<file path="src/rtl/if_prefetch.sv">
// Instruction-fetch front end: single-outstanding imem fetcher feeding a DEPTH-entry {pc, instr} queue.
// Define IF_PREFETCH_PERF_EN to add the perf_fetched / perf_discarded counters.
module if_prefetch #(
    parameter logic [31:0] RESET_PC = 32'h0000_0000,
    parameter int unsigned DEPTH    = 4
) (
    input  logic        clk_1s,
    input  logic        rstn,
    input  logic        redirect_valid,
    input  logic [31:0] redirect_pc,
    output logic        imem_req,
    output logic [31:0] imem_addr,
    input  logic        imem_ack,
    input  logic [31:0] imem_rdata,
    output logic        if_valid,
    output logic [31:0] if_pc,
    output logic [31:0] if_instr,
    input  logic        id_ready
`ifdef IF_PREFETCH_PERF_EN
    ,
    output logic [31:0] perf_fetched,
    output logic [31:0] perf_discarded
`endif
);
    localparam int unsigned   PW      = $clog2(DEPTH);
    localparam int unsigned   CW      = $clog2(DEPTH + 1);
    localparam logic [CW-1:0] DEPTH_C = CW'(DEPTH);

    typedef enum logic [1:0] {IDLE, BUSY, DRAIN} state_t;

    state_t        state_q, state_d;
    logic          req_q, req_d;
    logic [31:0]   addr_q, addr_d;
    logic [31:0]   fetch_pc_q, fetch_pc_d;
    logic [CW-1:0] count_q, count_d;
    logic [PW-1:0] rd_ptr_q, rd_ptr_d;
    logic [PW-1:0] wr_ptr_q, wr_ptr_d;
    logic [31:0]   pc_mem_q    [DEPTH];
    logic [31:0]   instr_mem_q [DEPTH];

    logic          ack_v, drop, enq, deq, can_issue;
    logic [31:0]   tgt_pc;
    logic          unused_pc_lsbs;

    assign ack_v          = imem_ack && req_q;
    assign drop           = (state_q == DRAIN) || redirect_valid;
    assign enq            = ack_v && !drop;
    assign deq            = (count_q != '0) && id_ready && !redirect_valid;
    assign tgt_pc         = {redirect_pc[31:2], 2'b00};
    assign can_issue      = !req_q || ack_v;
    assign unused_pc_lsbs = ^redirect_pc[1:0];

    always_comb begin
        state_d    = state_q;
        req_d      = req_q;
        addr_d     = addr_q;
        fetch_pc_d = fetch_pc_q;
        count_d    = count_q;
        rd_ptr_d   = rd_ptr_q;
        wr_ptr_d   = wr_ptr_q;

        if (redirect_valid) begin
            count_d    = '0;
            rd_ptr_d   = '0;
            wr_ptr_d   = '0;
            fetch_pc_d = tgt_pc;
        end else begin
            if (enq) wr_ptr_d = wr_ptr_q + PW'(1);
            if (deq) rd_ptr_d = rd_ptr_q + PW'(1);
            count_d = count_q + CW'(enq) - CW'(deq);
        end

        // Issue decision sees the post-redirect fetch_pc and the updated occupancy.
        if (can_issue) begin
            if (count_d < DEPTH_C) begin
                req_d      = 1'b1;
                addr_d     = fetch_pc_d;
                fetch_pc_d = fetch_pc_d + 32'd4;
                state_d    = BUSY;
            end else begin
                req_d   = 1'b0;
                state_d = IDLE;
            end
        end else if (redirect_valid) begin
            state_d = DRAIN;
        end
    end

    always_ff @(posedge clk_1s or negedge rstn) begin
        if (!rstn) begin
            state_q    <= IDLE;
            req_q      <= 1'b0;
            addr_q     <= RESET_PC;
            fetch_pc_q <= RESET_PC;
            count_q    <= '0;
            rd_ptr_q   <= '0;
            wr_ptr_q   <= '0;
            for (int unsigned i = 0; i < DEPTH; i++) begin
                pc_mem_q[i]    <= '0;
                instr_mem_q[i] <= '0;
            end
        end else begin
            state_q    <= state_d;
            req_q      <= req_d;
            addr_q     <= addr_d;
            fetch_pc_q <= fetch_pc_d;
            count_q    <= count_d;
            rd_ptr_q   <= rd_ptr_d;
            wr_ptr_q   <= wr_ptr_d;
            if (enq) begin
                pc_mem_q[wr_ptr_q]    <= addr_q;
                instr_mem_q[wr_ptr_q] <= imem_rdata;
            end
        end
    end

    assign imem_req  = req_q;
    assign imem_addr = addr_q;
    assign if_valid  = (count_q != '0);
    assign if_pc     = pc_mem_q[rd_ptr_q];
    assign if_instr  = instr_mem_q[rd_ptr_q];

`ifdef IF_PREFETCH_PERF_EN
    logic [31:0] fetched_q, discarded_q;
    logic [32:0] fetched_sum, discarded_sum;

    // Discards = dropped acks plus whatever valid entries a redirect flushes.
    always_comb begin
        fetched_sum   = {1'b0, fetched_q} + 33'(enq);
        discarded_sum = {1'b0, discarded_q} + 33'(ack_v && drop)
                        + (redirect_valid ? 33'(count_q) : 33'd0);
    end

    always_ff @(posedge clk_1s or negedge rstn) begin
        if (!rstn) begin
            fetched_q   <= '0;
            discarded_q <= '0;
        end else begin
            fetched_q   <= fetched_sum[32]   ? '1 : fetched_sum[31:0];
            discarded_q <= discarded_sum[32] ? '1 : discarded_sum[31:0];
        end
    end

    assign perf_fetched   = fetched_q;
    assign perf_discarded = discarded_q;
`endif
endmodule

</file>
<file path="config.mk">
export PLATFORM = ihp-sg13g2
export DESIGN_NAME = if_prefetch
export DESIGN_NICKNAME = d
export VERILOG_FILES = /design/src/rtl/if_prefetch.sv
export SDC_FILE = /design/constraint.sdc
export NUM_CORES = 1
export LEC_CHECK = 0
export BUFFER_PORTS_ARGS = -buffer_cell sg13g2_buf_2
export CAP_MARGIN = 10
export CELL_PAD_IN_SITES_DETAIL_PLACEMENT = 1
export CELL_PAD_IN_SITES_GLOBAL_PLACEMENT = 1
export CORE_ASPECT_RATIO = 0.5
export CORE_MARGIN = 20
export CORE_UTILIZATION = 40
export CTS_CLUSTER_DIAMETER = 80
export DETAILED_ROUTE_END_ITERATION = 8
export HOLD_SLACK_MARGIN = 0.08
export PLACE_DENSITY = 0.79
export SYNTH_ARGS = -nofsm -noshare
export SYNTH_HDL_FRONTEND = slang
export SYNTH_SLANG_ARGS = --single-unit
</file>
<file path="constraint.sdc">
create_clock -name clk_1s -period 3.65 [get_ports clk_1s]
set_clock_uncertainty 0.1 [all_clocks]
set_input_delay 0.73 -clock clk_1s [delete_from_list [all_inputs] [get_ports clk_1s]]
set_output_delay 0.73 -clock clk_1s [all_outputs]
set_load 0.02 [all_outputs]
</file>
# Word-level counts from Yosys, hierarchy flattened
# Cells that the tools add are included.
# totals
romBits,0
latch_bits,0
reg_bits,330
mem_bits_rw,0
mem_count,0
# op_classes
reduce_logical,15
n_eq_ne,1
n_bitwise,2
mul,0
n_mux,22
div_mod_pow,0
magnitude_cmp,4
n_addsub,5
shift,0
# op_table
cell,n
$bwmux W128,2
$mux W32,8
$bmux W32 S2,2
$demux W32 S2,1
$add A32 B3 Y32 const B,1
$mux W2,6
$ge A3 B3 Y1 const B,2
$not A2 Y3,2
$reduce_bool A2 Y1,3
$logic_and A1 B1 Y1,5
$add A2 B1 Y2 const B,2
$add A3 B1 Y3,1
$logic_not A1 Y1,3
$lt A3 B1 Y1 const B,1
$lt A3 B3 Y1 const B,1
$mux W3,1
$reduce_bool A3 Y1,1
$sub A3 B1 Y3,1
$eq A2 B2 Y1 const B,1
$logic_or A1 B1 Y1,2
$mux W1,2
$reduce_and A2 Y1,1

# Depth between registers and ports, before layout
# Gate-level depths: netlist (run 1).
# depth
ltp_word,10
depth_mapped,10
mapped_depth_nobuf,6

# Worst setup path before layout (run 1)
# OpenSTA, ideal clock, no wires.
# synth_timing
path_type,register to output
startpoint,reg rd_ptr_q[0]
endpoint,out if_instr[0]
stages_incl_launch_ff,5
required_ps,2820
path_slack_ps,1595
t_arrival_ps,1225
path_cell_list,dfrbpq_1 -> buf_1 -> buf_1 -> buf_1 -> mux4_1
# synth_between
elab_chain_len,4
# synth_lines
item,line_no,rtl
start: declaration,36,"logic [PW-1:0] rd_ptr_q, rd_ptr_d;"
start signal: assignment,108,rd_ptr_q <= rd_ptr_d;
$not A2 Y3 (not written as such),121,assign if_instr = instr_mem_q[rd_ptr_q];
$bmux W32 S2,121,
$mux W32 (not written as such) (2 in a row),121,
end: declaration,17,"output logic [31:0] if_instr,"
# Every way passes these cells. The select of a mux whose other input is x is not followed.

# Worst setup path after layout (run 1)
# layout_timing
startpoint,in redirect_valid
endpoint,reg fetch_pc_q[29]
# layout_between
elab_chain_len,9
# layout_lines
item,line_no,rtl
start: declaration,9,"input logic redirect_valid,"
$logic_or A1 B1 Y1,46,assign drop = (state_q == DRAIN) || redirect_valid;
$logic_not A1 Y1,47,assign enq = ack_v && !drop;
$logic_and A1 B1 Y1,47,
$add A3 B1 Y3,70,count_d = count_q + CW'(enq) - CW'(deq);
$sub A3 B1 Y3,70,
$mux W3,62,if (redirect_valid) begin
$lt A3 B3 Y1,75,if (count_d < DEPTH_C) begin
$mux W32,75,
$mux W32 *,74,if (can_issue) begin
named net fetch_pc_d[29],34,"logic [31:0] fetch_pc_q, fetch_pc_d;"
end signal: assignment,106,fetch_pc_q <= fetch_pc_d;
end: declaration,34,
# The timed path passes the listed nets; every way through them passes the cells marked *.
# A chain may end at the register's enable or synchronous reset.

==> results of run 1 <==
## power by group
part           switching [uW]  total (uW)  internal [uW]
logic                     945        2190           1240
clock network            1100        3380           2270
registers                 395        6580           6180
## stage by stage
stage	power (uW)	hold WS [ns]	util [%]
3_3_place_gp	8680	0.166	43.6
2_1_floorplan	7990	0.156	-
4_1_cts	12200	0.176	47.5
5_1_grt	12500	0.192	47.5
6_report	12100	0.176	47.5
3_5_place_dp	8820	0.169	43.6
## cell families (layout without fill, tap and decap cells)
family | Yosys count | after routing | synth area share, %
DFF | 330 | 330 | 59.3
xor gates and xnor gates | 41 | 41 | 2.18
and+or+nand+nor | 158 | 158 | 5.29
muxes | 356 | 356 | 28.4
AOI/OAI and AO/OA | 52 | 52 | 1.85
buffers and inverters | 88 | 389 | 2.96
## area by class of cell
class	count	area (um2)
sequential	330	16200
timing repair buffer	312	2600
inverter	18	98.0
clock buffer	57	2590
clock inverter	2	18.1
fill	3929	35100
multi-input combinational	607	10300
## registers in the layout, indices dropped and copies added (netlist names)
signal and flops:
count_q 3, rd_ptr_q 2, state_q 2, pc_mem_q 128, instr_mem_q 128, imem_addr 32, wr_ptr_q 2, fetch_pc_q 32
imem_req 1
## final timing paths
path | start | to | slack (ns) | cells past startpoint
min in group asynchronous | rstn | instr_mem_q[99] | 0.61 | 1
max in group asynchronous | rstn | pc_mem_q[90] | 1.80 | 6
max | redirect_valid | fetch_pc_q[29] | 0.91 | 10
min reg2reg | fetch_pc_q[1] | fetch_pc_q[1] | 0.18 | 1
max reg2reg | imem_req | imem_addr[18] | 1.49 | 8
min | fetch_pc_q[1] | fetch_pc_q[1] | 0.18 | 1
## Yosys cell counts (all sizes together)
library cell	count
a21o	4
or4	4
mux2	292
mux4	64
or2	2
nand2b	8
nor4	7
nand4	10
a22oi	1
a21oi	28
nor2b	15
inv	18
buf	70
nand3b	8
dfrbpq	330
nor3	15
nor2	33
a221oi	3
nand3	12
nand2	33
and3	1
o21ai	16
xor2	27
and2	10
xnor2	14
## metal layers
layer | vias to the layer above | GRT usage [%] | share of wire (%)
Metal1 | 4660 | - | -
Metal2 | 4700 | 21.2 | 61
Metal3 | 153 | 10.5 | 37
Metal4 | 4 | 0.191 | 1.8
Metal5 | - | 0 | 0.020
## critical path, cell delays in order
cell,delay (ns)
buf_2,0.10
buf_1,0.18
buf_1,0.22
buf_1,0.21
nand4_1,0.14
o21ai_1,0.09
nand4_1,0.43
nor3_2,0.36
nand3_1,0.21
xnor2_1,0.12
==> reports/qor.txt, run 1 <==
IO Count = 167
maximum vdd drop = 5770 uV
top cells by area, synth = dfrbpq_1, mux2_1, mux4_1
critical path endpoint category = register
Total GRT Usage = 7.70%
dpl cell area = 29100 um2
most frequent cells in the layout = dfrbpq_1, mux2_1, buf_2, buf_1, mux4_1
Synth cell types = 33
final worst path period need = 2.74 ns
placed cell count = 1267
First-pass DRT Iterations = 5
WL Metal4 = 970 um
ratio of cells with drive above 1 in the final layout = 18.4%
worst hold path type = register to register
design area = 31700 um2
Synth Register Bits = 330
Congestion Overflow GR = 0
Power Density = 382 nW/um2
sequential share of the synthesized area = 59.3%
routed via count = 9517
routed wire length = 55300 um
Worst Setup Start Kind = input pin
max_slew headroom = 76.5%
pins over their fanout limit = 0
WL per Instance = 41.7 um
Initial Utilization = 40.7%
# resized after CTS = 0
Max Freq = 365 MHz
dpl ws = 0.762 ns
vias in the first global route = 10.4k
Non-Filler Instances = 1326
Die Y = 225 um
max_cap viols = 0
Least-Margin Pin Slew = 0.589 ns
RSZ-0062 raised after global routing = no
Slew Viols, Final = 0
synthesis-to-finish area growth = 16.5%
Syn Inst Count = 1025
Core Area = 66900 um2
# diodes = 0
worst path arrival time = 2.79 ns
Initial DRC Count = 471
# Taps = 0
status = complete, no violations
Pleak = 2.34 uW
TNS Setup = 0 ns
row cnt = 48
DRT Metal2 WL = 33900 um
Vias/cell = 7.18
Root Buffer = buf_16
post-route setup slack = 0.912 ns
die width = 409 um
Final HPWL DP = 41800 um
critical path type = input pin to register
Final nets = 1389
Final Hold Fails = 0
worst skew pair latency = 0.28 ns
Syn Nets = 1094
YS warnings = 1
commonest non-fill, non-tap cell in the layout = dfrbpq_1
count of input and output buffers = 164
H-tree levels = 3
area share of the largest cell type after synthesis = 59.3%
CTS Sinks = 330
clk slew on worst S/H paths = 0.02 ns
endpoints failing setup = 0
Clock Tree Buf Depth = 3
# DRC = 0
WL Metal3 = 20400 um
synthesized area per cell = 26.6 um2
Num CTS Buffers = 51
initial antenna violation count = 0
Placer Congestion = 0.461
hold-fix buffers at CTS = 0
Final Cycle Share = 75.0%
largest net degree at the start of global routing = 9
maximum fanout along the worst path = 8
largest area contributor in the netlist = dfrbpq_1
Setup Fix Bufs, Post-CTS = 0
first-pass GRT wire length = 83600 um
CTS tree = built
ANT nets after route = 0
Die ar. = 91900 um2
Mapped Area = 27300 um2
Critical Path RT = 3.71 ns
Note: power is estimated with default switching activity, not from simulation.
==> inputs of run 2 (changes only) <==
Settings changed: PLACE_DENSITY 0.79 to 0.82.
Clock period 3.65 ns to 2.3 ns, I/O delays scaled along.
==> run 2 against run 1 <==
  * Sequential power increased by 60%
  * Combinational power grew 60%
  * Register-to-register slack worse by 1.0 ns
  * Final cell count grew 1.1%
  * Total power grew 60%
  * Global-route usage up 0.12 points
  * Cell area is 1.2% higher
  * Sequential cell count unchanged
  * Core utilization up 0.58 points
  * Setup slack lost 0.60 ns
  * Largest power group unchanged
==> reports/qor.txt, run 2 (same netlist as run 1, synthesis figures left out) <==
status = complete, no violations (unchanged)
Vias/cell = 7.04 (was 7.18)
WL per Instance = 41.5 um (was 41.7 um)
initial antenna violation count = 0 (unchanged)
Final Power = 19400 uW (was 12100 uW)
# diodes = 0 (unchanged)
Root Buffer = buf_16 (unchanged)
first-pass GRT wire length = 84900 um (was 83600 um)
Critical Path RT = 2.35 ns (was 3.71 ns)
Slew Viols, Final = 0 (unchanged)
RSZ-0062 raised after global routing = no (unchanged)
critical path, cell by cell = buf_2 -> buf_8 -> buf_2 -> nand2b_2 -> o21ai_1 -> nand4_1 -> buf_1 -> nor3_2 -> nand4_1 -> xnor2_1 (was buf_2 -> buf_1 -> buf_1 -> buf_1 -> nand4_1 -> o21ai_1 -> nand4_1 -> nor3_2 -> nand3_1 -> xnor2_1)
Die ar. = 91900 um2 (unchanged)
maximum fanout along the worst path = 8 (unchanged)
CTS Sinks = 330 (unchanged)
count of input and output buffers = 164 (unchanged)
Initial DRC Count = 445 (was 471)
Least-Margin Pin Slew = 0.431 ns (was 0.589 ns)
vias in the first global route = 10.6k (was 10.4k)
DRT Metal2 WL = 34900 um (was 33900 um)
biggest regs = instr_mem_q: 128 flops, pc_mem_q: 128 flops (unchanged)
worst hold path type = register to register (unchanged)
# DRC = 0 (unchanged)
CP bufs+invs = 4 (unchanged)
# Taps = 0 (unchanged)
Congestion Overflow GR = 0 (unchanged)
worst skew pair latency = 0.27 ns (was 0.28 ns)
WL Metal3 = 20200 um (was 20400 um)
CTS tree = built (unchanged)
CP max stage cell = nor3_2 (was nand4_1)
maximum vdd drop = 9250 uV (was 5770 uV)
row cnt = 48 (unchanged)
TNS Setup = 0 ns (unchanged)
hold-fix buffers at CTS = 0 (unchanged)
routed wire length = 55700 um (was 55300 um)
max_cap viols = 0 (unchanged)
Pleak = 2.32 uW (was 2.34 uW)
Largest delay share family, worst path = simple AND/OR/NAND/NOR gates (unchanged)
Clock Tree Buf Depth = 3 (unchanged)
design area = 32100 um2 (was 31700 um2)
final worst path period need = 1.99 ns
max_slew headroom = 82.8% (was 76.5%)
Final Cycle Share = 86.5%
Initial Utilization = 40.7% (unchanged)
WL Metal4 = 625 um (was 970 um)
largest net degree at the start of global routing = 9 (unchanged)
WHS = 0.174 ns (was 0.176 ns)
ANT nets after route = 0 (unchanged)
routed via count = 9443 (was 9517)
highest routed layer = Metal4 (was Metal5)
worst path arrival time = 2.04 ns (was 2.79 ns)
Num CTS Buffers = 51 (unchanged)
Die Y = 225 um (unchanged)
Final nets = 1405 (was 1389)
Core Area = 66900 um2 (unchanged)
clk slew on worst S/H paths = 0.02 ns (about the same)
ratio of cells with drive above 1 in the final layout = 21.0% (was 18.4%)
First-pass DRT Iterations = 4 (was 5)
H-tree levels = 3 (unchanged)
post-route setup slack = 0.310 ns (was 0.912 ns)
pins over their fanout limit = 0 (unchanged)
IO Count = 167 (unchanged)
most frequent cells in the layout = dfrbpq_1, mux2_1, buf_2, buf_1, mux4_1 (unchanged)
Setup Fix Bufs, Post-CTS = 0 (unchanged)
die width = 409 um (unchanged)
# resized after CTS = 0 (unchanged)
CP peak stage delay = 0.26 ns (was 0.43 ns)
Max Freq = 503 MHz
dpl cell area = 29500 um2 (was 29100 um2)
critical path type = input pin to register (unchanged)
Final Hold Fails = 0 (unchanged)
Total GRT Usage = 7.81% (was 7.70%)
Worst Setup Start Kind = input pin (unchanged)
synthesis-to-finish area growth = 17.9% (was 16.5%)
Final HPWL DP = 41300 um (was 41800 um)
Placer Congestion = 0.475 (was 0.461)
endpoints failing setup = 0 (unchanged)
dpl ws = 0.113 ns (was 0.762 ns)
commonest non-fill, non-tap cell in the layout = dfrbpq_1 (unchanged)
Power Density = 603 nW/um2 (was 382 nW/um2)
critical path endpoint category = register (unchanged)
[run 2: through the flow]
step                      utilization (%)  std cells
final                                48.0       1341
after CTS                            48.0       1341
after global placement               44.1       1283
after global routing                 48.0       1341
after detailed placement             44.1       1283
after floorplan                         -       1025
[run 2: final timing paths]
| kind | start | endpoint | slack (ns) | cells after the start |
|---|---|---|---|---|
| min | fetch_pc_q[1] | fetch_pc_q[1] | 0.17 | 1 |
| max in group asynchronous | rstn | instr_mem_q[47] | 0.99 | 4 |
| max reg2reg | count_q[0] | imem_addr[7] | 0.46 | 7 |
| min in group asynchronous | rstn | pc_mem_q[104] | 0.50 | 2 |
| max | redirect_valid | fetch_pc_q[30] | 0.31 | 10 |
| min reg2reg | fetch_pc_q[1] | fetch_pc_q[1] | 0.17 | 1 |
[run 2: per-layer routing]
metal / track usage (%) / vias up
Metal3: 10.5 / 105
Metal4: 0.0684 / 0
Metal2: 21.9 / 4660
Metal5: 0 / -
Metal1: - / 4678
[run 2: layout make-up]
| cell class | count | area [um2] |
|---|---|---|
| fill | 3933 | 34800 |
| sequential | 330 | 16200 |
| multi-input combinational | 607 | 10300 |
| timing repair buffer | 328 | 2960 |
| clock buffer | 58 | 2630 |
| inverter | 18 | 98.0 |
[run 2: where the power goes]
group	internal (uW)	switching, uW
logic	2010	1500
registers	9810	648
clock network	3660	1750
==> inputs of run 3 (changes only) <==
Settings changed: MAX_ROUTING_LAYER set to Metal4.
==> run 3 against run 2 <==
  * Highest routed layer unchanged
  * Die area stayed put
  * Maximum frequency is 0.11% higher
  * Wire length barely moved
  * Register-to-register slack is essentially flat
  * Non-clock buffer count is the same
  * First-iteration DRC count grew 12%
  * Via count increased by 0.31%
  * Critical path type is now register to output pin
  * Sequential cell count unchanged
  * Total power hardly changed
  * Critical endpoint is now if_instr[20]
==> reports/qor.txt, run 3 (same netlist as run 1, synthesis figures left out) <==
# diodes = 0 (unchanged)
synthesis-to-finish area growth = 17.9% (unchanged)
CP max stage cell = dfrbpq_1 (was nor3_2)
worst hold path type = register to register (unchanged)
row cnt = 48 (unchanged)
first-pass GRT wire length = 85100 um (was 84900 um)
Die Y = 225 um (unchanged)
Critical Path RT = 1.74 ns (was 2.35 ns)
max_slew headroom = 82.7% (was 82.8%)
routed wire length = 55700 um (about the same)
largest net degree at the start of global routing = 9 (unchanged)
Initial DRC Count = 498 (was 445)
CTS tree = built (unchanged)
Power Density = 603 nW/um2 (about the same)
endpoints failing setup = 0 (unchanged)
Vias/cell = 7.06 (was 7.04)
Congestion Overflow GR = 0 (unchanged)
RSZ-0062 raised after global routing = no (unchanged)
hold-fix buffers at CTS = 0 (unchanged)
r2r setup slk = 0.45 ns (was 0.46 ns)
initial antenna violation count = 0 (unchanged)
Max Freq = 503 MHz (about the same)
count of input and output buffers = 164 (unchanged)
Reg area = 16200 um2 (unchanged)
dpl cell area = 29500 um2 (unchanged)
status = complete, no violations (unchanged)
Total GRT Usage = 10.8% (was 7.81%)
area of the multi-input gates = 10300 um2 (unchanged)
Root Buffer = buf_16 (unchanged)
Largest delay share family, worst path = buffers and inverters (was simple AND/OR/NAND/NOR gates)
Setup Fix Bufs, Post-CTS = 0 (unchanged)
maximum vdd drop = 9270 uV (was 9250 uV)
Final Power = 19400 uW (about the same)
Placer Congestion = 0.583 (was 0.475)
pins over their fanout limit = 0 (unchanged)
CP dominant cell by count = buf_2
most frequent cells in the layout = dfrbpq_1, mux2_1, buf_2, buf_1, mux4_1 (unchanged)
First-pass DRT Iterations = 4 (unchanged)
routed via count = 9472 (was 9443)
design area = 32100 um2 (unchanged)
critical path type = register to output pin (was input pin to register)
# DRC = 0 (unchanged)
# resized after CTS = 0 (unchanged)
Clock Tree Buf Depth = 3 (unchanged)
final worst path period need = 1.99 ns (about the same)
worst path arrival time = 1.43 ns (was 2.04 ns)
Core Area = 66900 um2 (unchanged)
critical path, cell by cell = buf_8 -> buf_2 -> mux4_1 -> buf_2 (was buf_2 -> buf_8 -> buf_2 -> nand2b_2 -> o21ai_1 -> nand4_1 -> buf_1 -> nor3_2 -> nand4_1 -> xnor2_1)
fillcell total = 3933 (unchanged)
max_cap viols = 0 (unchanged)
clk slew on worst S/H paths = 0.03 ns (was 0.02 ns)
Die ar. = 91900 um2 (unchanged)
Final nets = 1405 (unchanged)
commonest non-fill, non-tap cell in the layout = dfrbpq_1 (unchanged)
CP peak stage delay = 0.34 ns (was 0.26 ns)
die width = 409 um (unchanged)
Final Cycle Share = 86.4% (was 86.5%)
biggest regs = instr_mem_q: 128 flops, pc_mem_q: 128 flops (unchanged)
maximum fanout along the worst path = 8 (unchanged)
Worst Setup Start Kind = register (was input pin)
ANT nets after route = 0 (unchanged)
IO Count = 167 (unchanged)
Slew Viols, Final = 0 (unchanged)
Final HPWL DP = 41300 um (unchanged)
# Taps = 0 (unchanged)
WL per Instance = 41.6 um (was 41.5 um)
Pleak = 2.32 uW (unchanged)
Initial Utilization = 40.7% (unchanged)
Final Hold Fails = 0 (unchanged)
TNS Setup = 0 ns (unchanged)
ratio of cells with drive above 1 in the final layout = 21.0% (unchanged)
CP bufs+invs = 3 (was 4)
CTS Sinks = 330 (unchanged)
vias in the first global route = 10.6k (about the same)
utilization after layout = 48.0% (unchanged)
H-tree levels = 3 (unchanged)
Non-Filler Instances = 1341 (unchanged)
placed cell count = 1283 (unchanged)
Num CTS Buffers = 51 (unchanged)
Least-Margin Pin Slew = 0.434 ns (was 0.431 ns)
worst skew pair latency = 0.27 ns (about the same)
critical path endpoint category = output pin (was register)
[run 3: area by class of cell]
class	instances	share of cell area, %
Sequential cell	330	50.3
Timing Repair Buffer	328	9.20
Inverter	18	0.305
Clock buffer	58	8.19
Multi-Input combinational cell	607	32.0
[run 3: per-stage QoR]
stage	hold WS [ns]	setup WS (ns)
final	0.174	0.312
after global routing	0.184	0.206
after CTS	0.179	0.242
after detailed placement	0.172	0.113
after global placement	0.167	0.158
after floorplan	0.156	0.515
[run 3: final timing paths]
| check | from | to | cells after the start |
|---|---|---|---|
| max in group asynchronous | rstn | instr_mem_q[112] | 4 |
| setup reg to reg | count_q[0] | imem_addr[7] | 7 |
| hold reg to reg | fetch_pc_q[1] | fetch_pc_q[1] | 1 |
| hold / removal | fetch_pc_q[1] | fetch_pc_q[1] | 1 |
| setup / recovery | rd_ptr_q[0] | if_instr[20] | 4 |
| min in group asynchronous | rstn | fetch_pc_q[14] | 2 |
[run 3: worst register-to-register path, stage delays in order, from the launching register on]
cell	delay, ns
dfrbpq_1	0.24
nand3b_1	0.14
nor3_1	0.11
a221oi_1	0.14
nor2_1	0.37
buf_4	0.25
buf_1	0.18
mux2_1	0.19
[run 3: power by group]
part / switching [uW] / internal, uW
logic: 1500 / 2010
registers: 648 / 9810
clock network: 1750 / 3660
[run 3: metal layers]
metal   vias up  global-route usage [%]  wire length, um
Metal1     4678                       -                -
Metal2     4685                    21.9            34700
Metal3      109                    10.5            20200
Metal4        0                  0.0684              779
Metal5        -                       -                0
